`src/rtl/adder_arbiter.sv`:
```
// adder_arbiter: round-robin sharing of one external W-bit adder among NREQ
// requesters. Stage 1 registers the granted operands (driving the adder),
// stage 2 registers the sum tagged with the owning requester id.
module adder_arbiter #(
    parameter  int W    = 32,
    parameter  int NREQ = 3,
    localparam int IDW  = $clog2(NREQ)
) (
    input  logic                clk,
    input  logic                rst,
    input  logic [NREQ-1:0]     req_valid,
    input  logic [NREQ*W-1:0]   req_a,
    input  logic [NREQ*W-1:0]   req_b,
    output logic [NREQ-1:0]     req_ready,
    output logic [W-1:0]        add_in1,
    output logic [W-1:0]        add_in2,
    input  logic [W-1:0]        add_sum,
    output logic                rsp_valid,
    output logic [IDW-1:0]      rsp_id,
    output logic [W-1:0]        rsp_sum,
    input  logic                rsp_ready
);

    logic           op_valid;
    logic [W-1:0]   op_a;
    logic [W-1:0]   op_b;
    logic [IDW-1:0] op_id;
    logic [IDW-1:0] ptr;

    logic           adv1;
    logic           adv2;
    logic           gnt_found;
    logic [IDW-1:0] gnt_idx;
    logic [IDW:0]   cand;
    logic           grant;

    assign adv2    = ~rsp_valid | rsp_ready;
    assign adv1    = ~op_valid | adv2;
    assign grant   = adv1 & gnt_found & ~rst;
    assign add_in1 = op_a;
    assign add_in2 = op_b;

    // Rotating priority search: first valid requester starting at ptr, wrapping at NREQ.
    always_comb begin
        gnt_found = 1'b0;
        gnt_idx   = '0;
        cand      = '0;
        for (int unsigned k = 0; k < NREQ; k++) begin
            cand = {1'b0, ptr} + (IDW+1)'(k);
            if (cand >= (IDW+1)'(NREQ)) begin
                cand = cand - (IDW+1)'(NREQ);
            end
            if (!gnt_found && req_valid[cand[IDW-1:0]]) begin
                gnt_found = 1'b1;
                gnt_idx   = cand[IDW-1:0];
            end
        end
    end

    // One-hot grant, only when stage 1 can accept.
    always_comb begin
        req_ready = '0;
        if (grant) begin
            req_ready[gnt_idx] = 1'b1;
        end
    end

    // Stage 1: capture granted operands and advance the round-robin pointer.
    always_ff @(posedge clk or posedge rst) begin
        if (rst) begin
            op_valid <= 1'b0;
            op_a     <= '0;
            op_b     <= '0;
            op_id    <= '0;
            ptr      <= '0;
        end else if (adv1) begin
            if (grant) begin
                op_valid <= 1'b1;
                op_a     <= req_a[int'(gnt_idx)*W +: W];
                op_b     <= req_b[int'(gnt_idx)*W +: W];
                op_id    <= gnt_idx;
                ptr      <= (gnt_idx == IDW'(NREQ-1)) ? '0 : gnt_idx + 1'b1;
            end else begin
                op_valid <= 1'b0;
            end
        end
    end

    // Stage 2: register the adder result; hold it while the consumer stalls.
    always_ff @(posedge clk or posedge rst) begin
        if (rst) begin
            rsp_valid <= 1'b0;
            rsp_sum   <= '0;
            rsp_id    <= '0;
        end else if (adv2) begin
            if (op_valid) begin
                rsp_valid <= 1'b1;
                rsp_sum   <= add_sum;
                rsp_id    <= op_id;
            end else begin
                rsp_valid <= 1'b0;
            end
        end
    end

endmodule

```
`config.mk`:
```
export PLATFORM = asap7
export DESIGN_NAME = adder_arbiter
export DESIGN_NICKNAME = d
export VERILOG_FILES = /design/src/rtl/adder_arbiter.sv
export SDC_FILE = /design/constraint.sdc
export NUM_CORES = 1
export LEC_CHECK = 0
export BUFFER_PORTS_ARGS = -buffer_cell BUFx4_ASAP7_75t_R
export CORE_MARGIN = 1
export CORE_UTILIZATION = 40
export CORNER = TC
export DETAILED_ROUTE_END_ITERATION = 16
export PLACE_DENSITY = 0.69
export SYNTH_ARGS = -nofsm -noshare
export SYNTH_HDL_FRONTEND = slang
export SYNTH_SLANG_ARGS = --single-unit
```
`constraint.sdc`:
```
# times in ps, capacitances in fF
create_clock -name clk -period 961 [get_ports clk]
set_input_delay 192.2 -clock clk [delete_from_list [all_inputs] [get_ports clk]]
set_output_delay 192.2 -clock clk [all_outputs]
set_load 1 [all_outputs]
```
# --- Word level (Yosys, flattened, before mapping) ---
# Index checks and enable logic that the tools add are counted.
totals:
  register_bits: 104
  input_bits: 230
  output_inout_bits: 102
op_classes:
  n_addsub: 6
  magnitude_cmp: 8
  eq_ne: 1
  shifts: 2
  muxes: 21
  bitwise_logic: 7
  n_reduce_logical: 7
ops:
  columns: ["operator", "n"]
  rows:
  - ["$shiftx A96 B8 Y32", 2]
  - ["$mux W2", 7]
  - ["$lt A2 B3 Y1 const B", 4]
  - ["$mux W1", 9]
  - ["$bmux W1 S2", 3]
  - ["$ge A3 B2 Y1 const B", 2]
  - ["$sub A2 B2 Y2 const B", 3]
  - ["$reduce_and A2 Y1", 2]
  - ["$add A2 B1 Y3 const B", 1]
  - ["$add A2 B2 Y3 const B", 1]
  - ["$logic_and A1 B1 Y1", 3]
  - ["$mux W3", 1]
  - ["$not A1 Y1", 3]
  - ["$add A2 B1 Y2 const B", 1]
  - ["$and A1 B1 Y1", 2]
  - ["$demux W1 S2", 1]
  - ["$eq A2 B2 Y1 const B", 1]
  - ["$ge A2 B1 Y1 const B", 1]
  - ["$ge A2 B2 Y1 const B", 1]
  - ["$logic_not A1 Y1", 2]
  - ["$or A1 B1 Y1", 2]

# --- Logic depth before layout (Yosys ltp) ---
# Gate-level depths: netlist of the first run.
depth:
  word_depth: 16
  ltp_mapped: 7
  depth_no_buf: 5

# --- Worst setup path before layout of the first run ---
# Ideal clock, no wire load.
synth_timing:
  path_type: "in2out"
  start: "input rst"
  end: "output req_ready[0]"
  t_arrival_ps: 683.4
  t_required_ps: 768.8
  setup_slack_ps: 85.4
  cell_stages: 7
  cell_sequence: "INVx1 > AND2x2 > NAND2x2 > AOI21x1 > BUFx3 > BUFx3 > AND2x2"
synth_between:
  elab_chain_len: 3
synth_rtl:
  columns: ["element", "line", "rtl"]
  rows:
  - ["from (decl)", "10", "input logic rst,"]
  - ["$not A1 Y1", "39", "assign grant = adv1 & gnt_found & ~rst;"]
  - ["$and A1 B1 Y1", "39", null]
  - ["$mux W3", "63", "if (grant) begin"]
  - ["to (decl)", "14", "output logic [NREQ-1:0] req_ready,"]
# Every way passes these cells.

# --- Worst setup path in the final report of the first run ---
# Ends and elaborated chain as after synthesis.

==> results of run 1 <==
## layout make-up
type                       instances  area, µm²
sequential                       103      39.05
fill                            1041      77.94
tie                              103      4.505
timing repair buffer             337      34.31
tap                              104      3.033
clock buffer                      12      1.502
inverter                         105      4.651
clock inverter                     4     0.6124
multi-input combinational        281      33.80
## kinds of logic after synthesis
family / after synthesis
AO/OA/AOI/OAI: 172
flip-flops: 103
buffers and inverters: 153
AND/OR/NAND/NOR: 109
other: 1
## stage by stage
step	power, mW	worst slack (ps)	hold slack [ps]	instance area, µm²	instances
global route	0.4464	223.2	70.15	121.5	1049
global placement	0.3577	246.0	69.90	119.3	1033
finish	0.4315	237.6	68.87	121.5	1049
detailed placement	0.3597	241.3	70.07	119.3	1033
floorplan	0.2729	85.40	68.38	85.69	640
CTS	0.4335	240.0	68.87	121.5	1049
## critical path: stages
cell	delay (ps)
BUFx4	21
INVx3	35
AND2x2	49
NAND2x2	113
AOI21x1	39
AND2x2	33
BUFx4	27
## state kept, by name (all words and copies together) (netlist names)
signal and cells:
rsp_valid 1, rsp_id 2, op_id 2, rsp_sum 32
add_in1 32, op_valid 1, ptr 1, add_in2 32
## worst min-delay path by stage
| stage | startpoint | to | slack (ps) | cells after the start |
|---|---|---|---|---|
| 2_1_floorplan | op_id[1]$_DFFE_PP0P_ | op_id[1]$_DFFE_PP0P_ | 68 | 2 |
| 3_3_place_gp | rsp_sum[11]$_DFFE_PP0P_ | rsp_sum[11]$_DFFE_PP0P_ | 70 | 2 |
| 3_5_place_dp | op_id[1]$_DFFE_PP0P_ | op_id[1]$_DFFE_PP0P_ | 70 | 2 |
| 4_1_cts | rsp_sum[26]$_DFFE_PP0P_ | rsp_sum[26]$_DFFE_PP0P_ | 69 | 2 |
| 5_1_grt | rsp_sum[26]$_DFFE_PP0P_ | rsp_sum[26]$_DFFE_PP0P_ | 70 | 2 |
| 6_report | rsp_sum[11]$_DFFE_PP0P_ | rsp_sum[11]$_DFFE_PP0P_ | 69 | 2 |
## per-layer routing
| layer | part of all wire | up-vias |
|---|---|---|
| M1 | - | 2600 |
| M2 | 0.32 | 3817 |
| M3 | 0.43 | 574 |
| M4 | 0.16 | 180 |
| M5 | 0.091 | 0 |
| M6 | 0 | 0 |
| M7 | 0 | - |
## where the power goes
part	internal [mW]	leakage [nW]	switching (mW)
registers	0.150	18.1	0.0135
logic	0.116	68.3	0.0760
clock network	0.0318	2.43	0.0439
total	0.298	88.9	0.133
## cell usage in the layout (no fill, tap or decap)
cell / instances
BUFx4: 340
AND4x1: 1
AO221x2: 1
BUFx3: 6
INVx5: 2
BUFx10: 2
INVx1: 103
CKINVDCx5p33: 1
DFFASRHQNx1: 103
OR2x2: 2
OA21x2: 34
AND2x2: 66
NAND2x1: 35
AOI21x1: 2
INVx3: 2
TIEHIx1: 103
AO22x1: 66
NAND2x2: 1
AO222x2: 64
AO21x1: 4
NOR2x1: 2
OAI21x1: 1
OR3x1: 2
BUFx8: 1
INVx4: 1
==> flow_summary.json, run 1 <==
{
  "critPathCapture": "req_ready[0]",
  "hold_viol": 0,
  "clkTransAtPathRegs_ps": 30,
  "vias": 7171,
  "hold_buffers": 0,
  "max_freq_mhz": 1382,
  "arrival_ps": 531,
  "setup.worst_path.start": "rst",
  "crit_type": "in -> out",
  "rsz0062_at_grt": "no",
  "leakage_nw": 88.87,
  "synth-xor-area-share": 0,
  "drtIter0Drc": 208,
  "use_m2": 0.2236,
  "drive_above_1_share": 0.5534,
  "grtUsageTotal": 0.1092,
  "cts_tree": "built",
  "cts_resized": 0,
  "postRouteAntennaNets": 0,
  "min_path_type": "reg -> reg",
  "syn_avg_cell_area_um2": 0.1510,
  "cts_setup_buffers": 0,
  "top_usage_layer": "M2",
  "htreeDepth": 3,
  "setup_viol": 0,
  "synth-simple-area-share": 0.1183,
  "start_util": 0.4074,
  "dieArea_um2": 264.1,
  "status": "finished clean",
  "via_per_inst": 6.836,
  "synth_top_area_cell": "DFFASRHQNx1",
  "first_pass_iters": 4,
  "io_pins": 332,
  "yosysMostFrequentCell": "INVx1",
  "cts-root-buf": "BUFx4",
  "grt_pass1_wl_mm": 3.648,
  "powerDensity_mw_per_mm2": 3553,
  "grt_util_m4": 0.06741,
  "die-width_um": 16.25,
  "fin_util": 0.6091,
  "place_congestion": 0.5886,
  "startpoint_type": "primary input",
  "area_growth_pct": 49.52,
  "wl_per_cell_um": 2.310,
  "ys_warn_count": 1,
  "worst_ir_drop_vdd_mv": 1.189,
  "grt_util_m3": 0.1923,
  "port_buffers": 331,
  "synth_comb_area_leader": "compound AO/OA/AOI/OAI gates",
  "r2r_end": "add_in1[29]$_DFFE_PP0P_",
  "die_h_um": 16.25,
  "tightest_slew_ps": 266.5,
  "reg2regPathDepth": 5,
  "synth_top_cell_area_share": 0.4807,
  "wl_m4_um": 396,
  "ys_seq_area_frac": 0.4807,
  "insertedDiodeCount": 0,
  "hpwl_mm": 1.883,
  "clock-skew-final_ps": 3.621,
  "slew_headroom": 0.1671,
  "maxSlewViolCount": 0,
  "synth_common_cells": "INVx1 (104), DFFASRHQNx1 (103), AND2x2 (66), AO22x1 (66), AO222x2 (64)",
  "cts_sinks": 103,
  "netlist_instances": 538,
  "totalWireLength_mm": 2.423,
  "rrSetupSlack_ps": 500,
  "first_global_vias": 7138,
  "numCtsBuffers": 9,
  "yosysUniqueCellTypes": 22,
  "period_needed_ps": 723.4,
  "grt_max_degree": 70,
  "insertion_delay_ps": 66,
  "syn_area_um2": 81.23,
  "crit_required_ps": 769,
  "fin_tns_setup_ps": 0,
  "core_area_um2": 199.4,
  "ys_ff_latch": 103,
  "synth_compound_area_frac": 0.2978,
  "r2r-start": "rsp_valid$_DFFE_PP0P_",
  "wirelength_m2_um": 773,
  "ys_async_sr_fraction": 1.000,
  "drc": 0,
  "synth_flop_cell": "DFFASRHQNx1",
  "cts.path.max_buffers": 2,
  "final_nets": 1170,
  "synthAdderAreaFrac": 0,
  "overflow": 0,
  "synth_area_leaders": "DFFASRHQNx1 (48%), AO222x2 (14%), AO22x1 (11%)",
  "path_max_fanout": 69,
  "period_share": 0.7528,
  "num_rows": 52,
  "maxCapViolCount": 0,
  "wl_m3_mm": 1.032,
  "end_kind": "output port"
}
No activity file was read; power rests on OpenSTA's default activity.
==> run 2: changes to the inputs <==
--- a/config.mk
+++ b/config.mk
@@ -5,12 +5,13 @@
 export SDC_FILE = /design/constraint.sdc
 export NUM_CORES = 1
 export LEC_CHECK = 0
+export ABC_AREA = 1
 export BUFFER_PORTS_ARGS = -buffer_cell BUFx4_ASAP7_75t_R
 export CORE_MARGIN = 1
 export CORE_UTILIZATION = 40
 export CORNER = TC
 export DETAILED_ROUTE_END_ITERATION = 16
-export PLACE_DENSITY = 0.69
+export PLACE_DENSITY = 0.67
 export SYNTH_ARGS = -nofsm -noshare
 export SYNTH_HDL_FRONTEND = slang
 export SYNTH_SLANG_ARGS = --single-unit
==> constraint.sdc (replaced) <==
# times in ps, capacitances in fF
create_clock -name clk -period 600 [get_ports clk]
set_input_delay 120 -clock clk [delete_from_list [all_inputs] [get_ports clk]]
set_output_delay 120 -clock clk [all_outputs]
set_load 1 [all_outputs]
==> flow_summary.json, run 2 <==
{
  "status": "finished clean",
  "crit_type": "reg -> out",
  "synth-xor-area-share": 0,
  "io_pins": 332,
  "grtUsageTotal": 0.1010,
  "start_util": 0.4090,
  "hpwl_mm": 2.142,
  "insertedDiodeCount": 0,
  "cts_setup_buffers": 0,
  "first_pass_iters": 4,
  "hold_viol": 0,
  "postRouteAntennaNets": 0,
  "worst_ir_drop_vdd_mv": 3.818,
  "yosysUniqueCellTypes": 27,
  "port_buffers": 331,
  "synth-simple-area-share": 0.2476,
  "maxSlewViolCount": 0,
  "cts_resized": 0,
  "cts-root-buf": "BUFx4",
  "rsz0062_at_grt": "no",
  "period_share": 0.8367,
  "vias": 8847,
  "ys_warn_count": 1,
  "postPlaceCellArea_um2": 148.4,
  "layout_commonest_cell": "BUFx4",
  "final_nets": 1528,
  "grt_max_degree": 66,
  "cts_tree": "built",
  "clkTransAtPathRegs_ps": 33,
  "synthAdderAreaFrac": 0,
  "wl_per_cell_um": 2.074,
  "fin_tns_setup_ps": 0,
  "syn_avg_cell_area_um2": 0.1250,
  "syn_area_um2": 112.8,
  "insertion_delay_ps": 69,
  "slew_headroom": 0.2651,
  "synth_flop_cell": "DFFASRHQNx1",
  "crit_required_ps": 480,
  "ys_async_sr_fraction": 1.000,
  "drtIter0Drc": 178,
  "end_kind": "output port",
  "nFillCells": 1576,
  "place_congestion": 0.5527,
  "num_rows": 61,
  "startpoint_type": "flop",
  "setup_viol": 0,
  "first_global_vias": 8455,
  "drc": 0,
  "max_freq_mhz": 1992,
  "synth_comb_area_leader": "simple AND/OR/NAND/NOR gates",
  "cts_sinks": 103,
  "numCtsBuffers": 9,
  "drive_above_1_share": 0.3093,
  "yosysMostFrequentCell": "INVx1",
  "synth_compound_area_frac": 0.2415,
  "area_growth_pct": 33.46,
  "powerDensity_mw_per_mm2": 8558,
  "synth_top_cell_area_share": 0.3463,
  "arrival_ps": 382,
  "netlist_instances": 902,
  "ys_seq_area_frac": 0.3463,
  "min_path_type": "reg -> reg",
  "overflow": 0,
  "maxCapViolCount": 0,
  "via_per_inst": 6.208,
  "hold_buffers": 0,
  "clock-skew-final_ps": 4.558,
  "htreeDepth": 3,
  "tightest_slew_ps": 235.2,
  "cts.path.max_buffers": 2,
  "totalWireLength_mm": 2.956,
  "final_area_um2": 150.5,
  "ys_ff_latch": 103,
  "path_max_fanout": 8,
  "dieArea_um2": 353.1,
  "most-common-layout-cells": "BUFx4 (340), INVx1 (236), OAI21x1 (129)",
  "grt_pass1_wl_mm": 4.441,
  "die-width_um": 18.79,
  "period_needed_ps": 502.0,
  "fin_util": 0.5458,
  "synth_common_cells": "INVx1 (238), OAI21x1 (129), NAND2x1 (104), DFFASRHQNx1 (103), NOR2x1 (77)",
  "synth_top_area_cell": "DFFASRHQNx1",
  "leakage_nw": 108.0,
  "synth_area_leaders": "DFFASRHQNx1 (35%), OAI21x1 (13%), NAND3x1 (9.5%)",
  "core_area_um2": 275.7,
  "die_h_um": 18.79
}
-- run 2: layer usage --
metal	wire length, µm	global-route usage	up-vias
M1	-	-	3415
M2	1028	0.2158	4625
M3	1264	0.1817	589
M4	377	0.04873	214
M5	286	0.05771	2
M6	0	0	2
M7	0	0	-
-- run 2: final timing paths --
| path | slack (ps) | to | from | depth (start not counted) |
|---|---|---|---|---|
| max reg2reg | 150 | add_in2[18]$_DFFE_PP0P_ | ptr[0]$_DFFE_PP0P_ | 11 |
| min in group asynchronous | 86 | add_in2[23]$_DFFE_PP0P_ | rst | 2 |
| max in group asynchronous | 368 | add_in2[0]$_DFFE_PP0P_ | rst | 3 |
| min reg2reg | 68 | rsp_sum[20]$_DFFE_PP0P_ | rsp_sum[20]$_DFFE_PP0P_ | 2 |
| max | 98 | req_ready[0] | op_id[0]$_DFFE_PP0P_ | 10 |
| min | 68 | rsp_sum[20]$_DFFE_PP0P_ | rsp_sum[20]$_DFFE_PP0P_ | 2 |
-- run 2: where the power goes --
group,total (mW),switching (mW),internal (mW)
logic,0.781,0.421,0.360
clock network,0.122,0.0846,0.0370
registers,0.385,0.0687,0.316
-- run 2: metrics by stage --
step | std cells | total power [mW] | setup WS, ps | hold slack, ps
after floorplan | 1004 | 1.031 | 203.6 | 68.96
after global placement | 1409 | 1.174 | 153.3 | 69.66
after detailed placement | 1409 | 1.181 | 148.6 | 70.07
after CTS | 1425 | 1.300 | 92.67 | 66.05
after global routing | 1425 | 1.344 | 77.50 | 64.15
final | 1425 | 1.288 | 97.97 | 68.08
-- run 2: area by class of cell --
class                           count  area (µm²)  area share
Clock buffer                        9      0.9185    0.006103
Sequential cell                   103       39.05      0.2594
Clock inverter                      7       1.225    0.008138
Multi-Input combinational cell    498       55.17      0.3666
Tap cell                          122       3.558     0.02364
Timing Repair Buffer              341       35.24      0.2342
Tie cell                          103       4.505     0.02994
Inverter                          242       10.83     0.07198
-- run 2: worst max-delay path, cell delays in order, from the launching register on --
cell         delay, ps
DFFASRHQNx1        109
INVx4               32
NAND2x2             22
NAND2x2             19
NOR2x1              14
NOR2x1              14
NAND2x1             12
OAI21x1             19
NOR2x1              20
AND2x2              25
BUFx4               26
-- run 2: cells by family after synthesis --
family | after synthesis
buffers and inverters | 300
and+or+nand+nor | 259
AOI/OAI and AO/OA | 239
DFF | 103
other | 1
